===== src/rtl/dct_pkg.sv =====
// Shared constants and lane helpers for the row-DCT front end and butterfly stages.
package dct_pkg;

  localparam int DCT_DW = 8;
  localparam int DCT_N  = 8;
  localparam int HALF   = DCT_N / 2;

  // LSB position of a lane inside a packed half-row bus.
  function automatic int lane_lsb(input int lane, input int dw);
    return lane * dw;
  endfunction

endpackage


===== src/rtl/dct_eo_split_if.sv =====
// Serial sample input and parallel even/odd half-row output handshake bundle.
interface dct_eo_split_if
  import dct_pkg::*;
#(
  parameter int DW = DCT_DW,
  parameter int N  = DCT_N
);

  logic                  in_valid;
  logic                  in_ready;
  logic [DW-1:0]         in_data;
  logic                  in_last;
  logic                  out_valid;
  logic                  out_ready;
  logic [N/2*DW-1:0]     out_even;
  logic [N/2*DW-1:0]     out_odd;

  modport slave (
    input  in_valid, in_data, in_last, out_ready,
    output in_ready, out_valid, out_even, out_odd
  );

  modport master (
    output in_valid, in_data, in_last, out_ready,
    input  in_ready, out_valid, out_even, out_odd
  );

endinterface


===== src/rtl/dct_row_bank.sv =====
// One row of N samples; even/odd lanes are pure wiring off the storage.
module dct_row_bank
  import dct_pkg::*;
#(
  parameter int DW = DCT_DW,
  parameter int N  = DCT_N,
  localparam int IW = $clog2(N)
) (
  input  logic                clk,
  input  logic                clr_i,
  input  logic                we_i,
  input  logic [IW-1:0]       idx_i,
  input  logic [DW-1:0]       data_i,
  output logic [N/2*DW-1:0]   even_o,
  output logic [N/2*DW-1:0]   odd_o
);

  logic [DW-1:0] mem_q [N];

  // Sample storage with synchronous clear.
  always_ff @(posedge clk) begin
    if (clr_i) begin
      for (int i = 0; i < N; i++) begin
        mem_q[i] <= '0;
      end
    end else if (we_i) begin
      mem_q[idx_i] <= data_i;
    end
  end

  for (genvar j = 0; j < N / 2; j++) begin : g_lane
    assign even_o[lane_lsb(j, DW) +: DW] = mem_q[2*j];
    assign odd_o[lane_lsb(j, DW) +: DW]  = mem_q[2*j+1];
  end

endmodule


===== src/rtl/dct_eo_split.sv =====
// Ping-pong even/odd row splitter: serial samples in, one split row per handshake out.
module dct_eo_split
  import dct_pkg::*;
#(
  parameter int DW = DCT_DW,
  parameter int N  = DCT_N
) (
  input  logic            clk,
  input  logic            rst,
  dct_eo_split_if.slave   bus,
  output logic            err_frame
);

  localparam int             IW       = $clog2(N);
  localparam logic [IW-1:0]  LAST_IDX = IW'(N - 1);

  logic [1:0]        full_q, full_d;
  logic              wr_bank_q, wr_bank_d;
  logic              rd_bank_q, rd_bank_d;
  logic [IW-1:0]     wr_idx_q, wr_idx_d;
  logic              err_q, err_d;
  logic              accept_s, row_end_s, short_s, pop_s;
  logic [N/2*DW-1:0] even_s [2];
  logic [N/2*DW-1:0] odd_s  [2];

  assign bus.in_ready  = !rst && !full_q[wr_bank_q];
  assign bus.out_valid = full_q[rd_bank_q];
  assign bus.out_even  = rd_bank_q ? even_s[1] : even_s[0];
  assign bus.out_odd   = rd_bank_q ? odd_s[1]  : odd_s[0];
  assign err_frame     = err_q;

  // Handshake decode and next-state for pointers, full flags and framing error.
  always_comb begin
    accept_s  = bus.in_valid && bus.in_ready;
    row_end_s = accept_s && (wr_idx_q == LAST_IDX);
    short_s   = accept_s && bus.in_last && (wr_idx_q != LAST_IDX);
    pop_s     = full_q[rd_bank_q] && bus.out_ready;
    full_d    = full_q;
    wr_bank_d = wr_bank_q;
    rd_bank_d = rd_bank_q;
    wr_idx_d  = wr_idx_q;
    err_d     = 1'b0;
    // A pop and a completion never target the same bank: a full write bank blocks input.
    if (pop_s) begin
      full_d[rd_bank_q] = 1'b0;
      rd_bank_d         = !rd_bank_q;
    end else begin
      rd_bank_d = rd_bank_q;
    end
    if (row_end_s) begin
      full_d[wr_bank_q] = 1'b1;
      wr_bank_d         = !wr_bank_q;
      wr_idx_d          = '0;
      err_d             = !bus.in_last;
    end else if (short_s) begin
      wr_idx_d = '0;
      err_d    = 1'b1;
    end else if (accept_s) begin
      wr_idx_d = wr_idx_q + 1'b1;
    end else begin
      wr_idx_d = wr_idx_q;
    end
  end

  // Control state registers.
  always_ff @(posedge clk) begin
    if (rst) begin
      full_q    <= 2'b00;
      wr_bank_q <= 1'b0;
      rd_bank_q <= 1'b0;
      wr_idx_q  <= '0;
      err_q     <= 1'b0;
    end else begin
      full_q    <= full_d;
      wr_bank_q <= wr_bank_d;
      rd_bank_q <= rd_bank_d;
      wr_idx_q  <= wr_idx_d;
      err_q     <= err_d;
    end
  end

  for (genvar b = 0; b < 2; b++) begin : g_bank
    dct_row_bank #(.DW(DW), .N(N)) u_bank (
      .clk    (clk),
      .clr_i  (rst),
      .we_i   (accept_s && (wr_bank_q == 1'(b))),
      .idx_i  (wr_idx_q),
      .data_i (bus.in_data),
      .even_o (even_s[b]),
      .odd_o  (odd_s[b])
    );
  end

endmodule


===== src/flat_wrapper.sv =====
// flat-port wrapper written by rule: the top's interface ports become plain ports
module dct_eo_split_flat import dct_pkg::*;
#(
  parameter int DW = DCT_DW,
  parameter int N  = DCT_N
)
  (clk, rst, err_frame, bus_in_valid, bus_in_data, bus_in_last, bus_out_ready, bus_in_ready, bus_out_valid, bus_out_even, bus_out_odd);
  dct_eo_split_if #(.DW(DW), .N(N)) bus_i ();
  input  logic clk;
  input  logic rst;
  output logic err_frame;
  input wire logic [$bits(bus_i.in_valid)-1:0] bus_in_valid;
  input wire logic [$bits(bus_i.in_data)-1:0] bus_in_data;
  input wire logic [$bits(bus_i.in_last)-1:0] bus_in_last;
  input wire logic [$bits(bus_i.out_ready)-1:0] bus_out_ready;
  output wire logic [$bits(bus_i.in_ready)-1:0] bus_in_ready;
  output wire logic [$bits(bus_i.out_valid)-1:0] bus_out_valid;
  output wire logic [$bits(bus_i.out_even)-1:0] bus_out_even;
  output wire logic [$bits(bus_i.out_odd)-1:0] bus_out_odd;
  assign bus_i.in_valid = bus_in_valid;
  assign bus_i.in_data = bus_in_data;
  assign bus_i.in_last = bus_in_last;
  assign bus_i.out_ready = bus_out_ready;
  assign bus_in_ready = bus_i.in_ready;
  assign bus_out_valid = bus_i.out_valid;
  assign bus_out_even = bus_i.out_even;
  assign bus_out_odd = bus_i.out_odd;
  dct_eo_split #(.DW(DW), .N(N)) u_core (.clk(clk), .rst(rst), .bus(bus_i), .err_frame(err_frame));
endmodule

===== config.mk =====
export PLATFORM = asap7
export DESIGN_NAME = dct_eo_split_flat
export DESIGN_NICKNAME = d
export VERILOG_FILES = /design/src/rtl/dct_pkg.sv /design/src/rtl/dct_eo_split_if.sv /design/src/rtl/dct_row_bank.sv /design/src/rtl/dct_eo_split.sv /design/src/flat_wrapper.sv
export SDC_FILE = /design/constraint.sdc
export NUM_CORES = 1
export LEC_CHECK = 0
export BUFFER_PORTS_ARGS = -buffer_cell BUFx2_ASAP7_75t_R
export CAP_MARGIN = 25
export CORE_AREA = 2.5 2.5 16 16.2
export CORNER = TC
export CTS_BUF_LIST = BUFx16f_ASAP7_75t_R
export DETAILED_ROUTE_END_ITERATION = 8
export DIE_AREA = 0 0 18.5 18.7
export PLACE_DENSITY = 0.78
export SLEW_MARGIN = 20
export SYNTH_ARGS = -nofsm -noshare
export SYNTH_HDL_FRONTEND = slang
export SYNTH_SLANG_ARGS = --single-unit

===== constraint.sdc =====
# times in ps, capacitances in fF
create_clock -name clk -period 230 [get_ports clk]
set_input_delay 46 -clock clk [delete_from_list [all_inputs] [get_ports clk]]
set_output_delay 46 -clock clk [all_outputs]
set_load 2 [all_outputs]

==> results of run 1 <==
[registers in the layout (all words and copies together) (netlist names)]
register and cells:
u_core.wr_idx_q 3, u_core.wr_bank_q 1, u_core.full_q 2, u_core.g_bank.u_bank.mem_q 128, u_core.err_frame 1, u_core.rd_bank_q 1
[final cells by class]
class / count / area [sq um]
clock buffer: 20 / 6.42
clock inverter: 11 / 0.642
fill: 785 / 58.7
inverter: 51 / 2.33
multi-input combinational: 491 / 51.3
sequential: 136 / 39.7
tap: 100 / 2.92
timing repair buffer: 170 / 19.6
[what timing repair did]
| action | CTS | global route |
|---|---|---|
| endpoints found under the setup margin | 177 | 193 |
| pin swaps | 30 | 30 |
| gates resized for setup | 78 | 99 |
| setup buffers | 14 | 9 |
| endpoints found under the hold margin | 0 | 0 |
| gates cloned | 9 | 10 |
[cells in the final DEF (no fill, tap or decap), types with 20 or more instances in the layout]
cell        n
BUFx3      78
BUFx16f    20
OA21x2     50
AO21x1    109
AOI21x1    43
AND3x1     49
OAI21x1    26
BUFx2      28
BUFx6f     50
DFFHQNx1  134
NOR2x1     50
AND2x2     40
NAND2x2    25
INVx1      51
OA211x2    41
[worst register-to-register path, stage by stage (launching register included)]
cell	delay [ps]
DFFHQNx2	65
BUFx6f	26
OR5x1	57
BUFx3	28
BUFx6f	20
OA211x2	32
AO21x1	23
[metal layers]
metal	wire, um	share of wire	track usage
M2	821	0.34	0.165
M3	1210	0.51	0.167
M4	274	0.11	0.0257
M5	78	0.033	0.0212
M6	0	0	0
M7	0	0	0
[power by group through the flow]
| stage | Sequential (mW) | Clock [mW] | Combinational [mW] |
|---|---|---|---|
| 2_1_floorplan | 0.738 | 0 | 0.0668 |
| 3_3_place_gp | 0.739 | 0 | 0.0917 |
| 3_5_place_dp | 0.739 | 0 | 0.0927 |
| 4_1_cts | 0.722 | 0.920 | 0.0996 |
| 5_1_grt | 0.722 | 0.946 | 0.108 |
| 6_report | 0.722 | 0.922 | 0.104 |
[metrics by stage]
stage / utilization / hold slack [ps] / worst slack, ps / area (sq um)
after detailed placement: 0.584 / 66.3 / -19.9 / 106
after floorplan: - / 61.7 / -27.6 / 97.7
after CTS: 0.650 / 18.4 / -59.8 / 118
final: 0.677 / 20.3 / -57.6 / 123
after global routing: 0.677 / 16.6 / -68.3 / 123
after global placement: 0.584 / 65.6 / -14.5 / 106
[cell families (layout without fill, tap and decap cells)]
logic type | after synthesis | after routing | share of synthesized area
compound gates | 271 | 271 | 0.287
flops | 136 | 136 | 0.409
simple gates | 219 | 219 | 0.222
buf+inv | 114 | 252 | 0.0799
xor+xnor | 1 | 1 | 0.00166
[path summary, 6_finish.rpt]
path / from / endpoint / slack, ps / cells after the start
worst max-delay path: u_core.rd_bank_q / bus_out_even[0] / -58 / 5
worst min-delay path: bus_out_ready / u_core.full_q[1] / 20 / 3
worst max register to register: u_core.wr_bank_q / u_core.g_bank[1].u_bank.mem_q[2][1] / -29 / 6
worst min register to register: u_core.g_bank[0].u_bank.mem_q[7][3] / u_core.g_bank[0].u_bank.mem_q[7][3] / 66 / 2
==> results.yml, run 1 <==
timing:
  fin_setup_tns_ps: -5063
  period_needed_ps: 288
  hold_viol: 0
  setup_viol: 180
  fin_skew_ps: 6.24
  slew_headroom: 0.472
  finalCritPeriodShare: 1.25
  slew_viol_final: 0
  setup_ws_ps: -57.6
  fmax_mhz: 3480
  rsz0062_at_grt: "yes"
  tightest_slew_ps: 169
min_path:
  min_path_type: "in2reg"
yosys:
  synth_area_leaders: "DFFHQNx1, AO21x1, OA21x2"
  ys_async_sr_fraction: 0
  ys_seq_elements: 136
  synthCells: 741
  ys_types: 29
  synth_area_sq_um: 96.9
  synth_ff_type: "DFFHQNx1"
  synth_top_area_cell: "DFFHQNx1"
  synth_nets: 754
  ys_seq_area_frac: 0.409
  synth_commonest_cells: "DFFHQNx1, AO21x1, NOR2x1, INVx1, OA21x2"
  synth_most_common_cell: "DFFHQNx1"
  synth_area_per_cell_sq_um: 0.131
  yosysWarnings: 1
  synth_top_cell_area_share: 0.409
run_status:
  violations: "setup timing"
  status: "finished with violations"
power:
  sequentialPowerShare: 0.413
  p_int_mw: 1.36
  ir_drop_v: 0.00575
  p_leak_nw: 152
  power_density_mw_per_mm2: 14200
  p_clk_frac: 0.528
  power_mw: 1.75
  swShare: 0.221
  p_sw_uw: 387
  combPwrFrac: 0.059
finish:
  nets: 880
  syn_to_final_growth_pct: 26.8
  antennaDiodeCount: 0
  layout.cells.non_filler: 979
  layout-drive-gt1-share: 0.430
routing:
  drt-wirelength-per-cell_um: 2.44
  route.detailed.drc: 0
  vias: 7490
  vias_per_cell: 7.65
  dr.pass1.iters: 4
  ant_nets: 0
  wl_um: 2390
  initialDrtViolationCount: 255
worst_setup_path:
  critPathSlowestCell: "DFFHQNx2"
  endpoint_kind: "primary output"
  crit_arrival_ps: 242
  path_cells: "BUFx12f -> BUFx6f -> AND2x2 -> AOI21x1 -> BUFx3"
  path_buf_inv: 3
  required_ps: 184
  crit_type: "reg2out"
  critPathTopFamily: "buffers and inverters"
  cp-start-kind: "flip-flop"
  cp_slowest_stage_delay_ps: 68
  crit_fanout: 7
placed_design:
  dp_hpwl_um: 1450
  finalWeightedCongestion: 0.590
  portBuffers: 79
  dpl.cell_count: 909
die:
  die_y_um: 18.7
  dieWidth_um: 18.5
  rows: 50
  coreArea_sq_um: 182
  dieArea_sq_um: 346
  start_util: 0.534
  ioPinCount: 80
clock_network:
  cts_max_path_buffers: 2
  cts_tree: "done"
  cts_made_buffers: 17
  htreeDepth: 4
  cts_root_buffer: "BUFx16f"
  clk_latency_ps: 59
  clk_transition_reported_paths_ps: 12
  clkSinkCount: 136
  hold_buffers: 0
global_route:
  grt-ovfl-total: 0
  grt_pass1_vias: 6725
  grt_pass1_wl_um: 3500
  grt_max_degree: 66
  grt_usage: 0.0784
flow_run:
  max-cap-violations: 0
No activity file was read; power rests on OpenSTA's default activity.
==> run 2, diff against run 1 <==
--- a/config.mk
+++ b/config.mk
@@ -7,13 +7,15 @@
 export LEC_CHECK = 0
 export BUFFER_PORTS_ARGS = -buffer_cell BUFx2_ASAP7_75t_R
 export CAP_MARGIN = 25
-export CORE_AREA = 2.5 2.5 16 16.2
+export CORE_AREA = 2.5 2.5 15.3 15.5
 export CORNER = TC
 export CTS_BUF_LIST = BUFx16f_ASAP7_75t_R
 export DETAILED_ROUTE_END_ITERATION = 8
-export DIE_AREA = 0 0 18.5 18.7
-export PLACE_DENSITY = 0.78
+export DIE_AREA = 0 0 17.8 18
+export PLACE_DENSITY_LB_ADDON = 0.08
 export SLEW_MARGIN = 20
 export SYNTH_ARGS = -nofsm -noshare
 export SYNTH_HDL_FRONTEND = slang
+export SYNTH_HIERARCHICAL = 1
+export SYNTH_MINIMUM_KEEP_SIZE = 0
 export SYNTH_SLANG_ARGS = --single-unit
==> results.yml, run 2 <==
run_status:
  status: "finished with violations"
  violations: "setup timing"
finish:
  fin_util: 0.663
  antennaDiodeCount: 0
  layout-drive-gt1-share: 0.377
  mostFrequentLayoutCells: "INVx1, DFFHQNx1, AO32x1"
  top_regs: "u_core/g_bank.u_bank/mem_q x128, u_core/wr_idx_q x3, u_core/full_q x2"
  regMostFlops: "u_core/g_bank.u_bank/mem_q"
  largest_reg_flops: 128
  fillerInstances: 858
  final_common_cell: "INVx1"
  syn_to_final_growth_pct: 25.8
  nets: 783
yosys:
  synth_area_leaders: "DFFHQNx1, AO32x1, AND2x2"
  ys_seq_area_frac: 0.466
  yosysWarnings: 35
  ys_async_sr_fraction: 0
  synth_nets: 663
  ys_types: 30
  ys_seq_elements: 136
  synth_top_area_cell: "DFFHQNx1"
  synthCells: 650
  synth_top_cell_area_share: 0.466
  synth_ff_type: "DFFHQNx1"
  synth_area_sq_um: 85.1
  synth_most_common_cell: "DFFHQNx1"
  synth_area_per_cell_sq_um: 0.131
  synth_commonest_cells: "DFFHQNx1, INVx1, AO32x1, AND2x2, AO21x1"
worst_setup_path:
  crit_type: "reg2out"
  reg2reg_to: "u_core/g_bank[1].u_bank/mem_q[4][0]"
  crit_arrival_ps: 241
  path_cells: "BUFx6f -> BUFx12f -> AND2x2 -> AO21x1 -> BUFx3"
  cp_slowest_stage_delay_ps: 63
  reg2reg_slack_ps: -3
  cp-start-kind: "flip-flop"
  crit_fanout: 15
  required_ps: 184
  reg2regPathDepth: 6
  critPathSlowestCell: "DFFHQNx2"
  worstReg2RegStart: "u_core/wr_bank_q"
  endpoint_kind: "primary output"
global_route:
  grt_max_degree: 33
  grt_pass1_wl_um: 3070
  grt-ovfl-total: 0
  grt_pass1_vias: 6053
  grt_usage: 0.0750
die:
  dieArea_sq_um: 320
  start_util: 0.527
  ioPinCount: 80
  coreArea_sq_um: 162
  dieWidth_um: 17.8
  rows: 47
  die_y_um: 18
timing:
  hold_ws_ps: 19.4
  tightest_slew_ps: 111
  rsz0062_at_grt: "yes"
  hold_viol: 0
  fmax_mhz: 3490
  period_needed_ps: 287
  slew_headroom: 0.653
  setup_viol: 82
  slew_viol_final: 0
  setup_ws_ps: -56.6
  finalCritPeriodShare: 1.25
  fin_skew_ps: 4.91
min_path:
  whs_endpoint: "u_core/full_q[0]"
  min_path_type: "in2reg"
  min-delay-start: "bus_out_ready"
  hold_depth: 3
routing:
  ant_nets: 0
  wl_um: 2110
  vias_per_cell: 7.64
  drt-wirelength-per-cell_um: 2.40
  top_layer: "M5"
  initialDrtViolationCount: 191
  dr_wl_m3_um: 1050
  wl_m4_um: 226
  vias: 6701
  wl_m2_um: 766
  route.detailed.drc: 0
  dr.pass1.iters: 4
clock_network:
  htreeDepth: 4
  clkSinkCount: 136
  hold_buffers: 0
  cts_made_buffers: 17
  clk_latency_ps: 58
  cts_root_buffer: "BUFx16f"
  cts_max_path_buffers: 2
  cts_tree: "done"
  clk_transition_reported_paths_ps: 11
power:
  p_leak_nw: 123
  power_mw: 1.62
  ir_drop_v: 0.00576
  power_density_mw_per_mm2: 15100
flow_run:
  max-cap-violations: 0
placed_design:
  dp_hpwl_um: 1360
  portBuffers: 79
  finalWeightedCongestion: 0.549
-- run 2: changes by cell type after synthesis, sizes merged, moves of 16 or more --
cell	change
AOI21	-41
AO32	+128
NOR3	-16
AO21	-41
OA21	-44
AND2	+27
AND3	-39
BUF	-27
NAND2	-30
OA211	-39
OAI21	-23
INV	+98
NOR2	-54
-- run 2: kinds of logic after synthesis --
kind of cell	count (synthesis)	share of synthesized area
compound gates	219	0.287
buf+inv	185	0.117
flops	136	0.466
simple gates	109	0.129
xor+xnor	1	0.00188
-- run 2: routing by layer --
metal	vias up	global-route usage
M1	2548	-
M2	3591	0.156
M3	487	0.156
M4	75	0.0283
M5	0	0.0225
M6	0	0
M7	-	0
-- run 2: area by class of cell --
class | count | area [sq um] | area share
clock buffers | 17 | 5.45 | 0.0509
clock inverters | 15 | 0.904 | 0.00844
inverters | 149 | 6.88 | 0.0642
multi-input cells | 330 | 36.9 | 0.345
flip-flops and latches | 136 | 39.7 | 0.370
well taps | 94 | 2.74 | 0.0256
repair buffers | 136 | 14.6 | 0.136
-- run 2: what timing repair did --
item                       CTS  global route
cloned                       2             5
setup endpoints to repair   79           175
pin swaps                    5            58
gates resized for setup     47            64
setup buffers               11             7
-- run 2: critical path, delay by kind of cell (launching register included) --
family                 cells  cell delay, ps
AND/OR/NAND/NOR            1              21
flip-flops                 1              63
buffers and inverters      3              72
AO/OA/AOI/OAI              1              25
-- run 2: worst max-delay path by stage --
stage | from | to | slack, ps | cells past startpoint
after floorplan | u_core/wr_bank_q | u_core/g_bank[0].u_bank/mem_q[3][0] | -6 | 4
after detailed placement | rst | u_core/g_bank[0].u_bank/mem_q[4][0] | -23 | 7
after global routing | u_core/rd_bank_q | bus_out_even[1] | -66 | 5
final | u_core/rd_bank_q | bus_out_odd[26] | -57 | 5
after CTS | u_core/rd_bank_q | bus_out_even[12] | -58 | 5
after global placement | rst | u_core/g_bank[0].u_bank/mem_q[4][0] | -20 | 7
-- run 2: power by group --
part / switching [mW] / internal (mW) / total [mW]
clock network: 0.311 / 0.520 / 0.831
logic: 0.0449 / 0.0283 / 0.0733
registers: 0.00107 / 0.714 / 0.715
total: 0.357 / 1.26 / 1.62
-- run 2: through the flow --
step | cell area (sq um) | cells | worst slack (ps) | setup TNS (ps)
after floorplan | 85.3 | 650 | -6.07 | -399
after global placement | 94.3 | 820 | -20.3 | -1674
after detailed placement | 94.3 | 820 | -23.0 | -1806
after CTS | 103 | 865 | -57.8 | -3595
after global routing | 107 | 877 | -65.8 | -4404
final | 107 | 877 | -56.6 | -3489
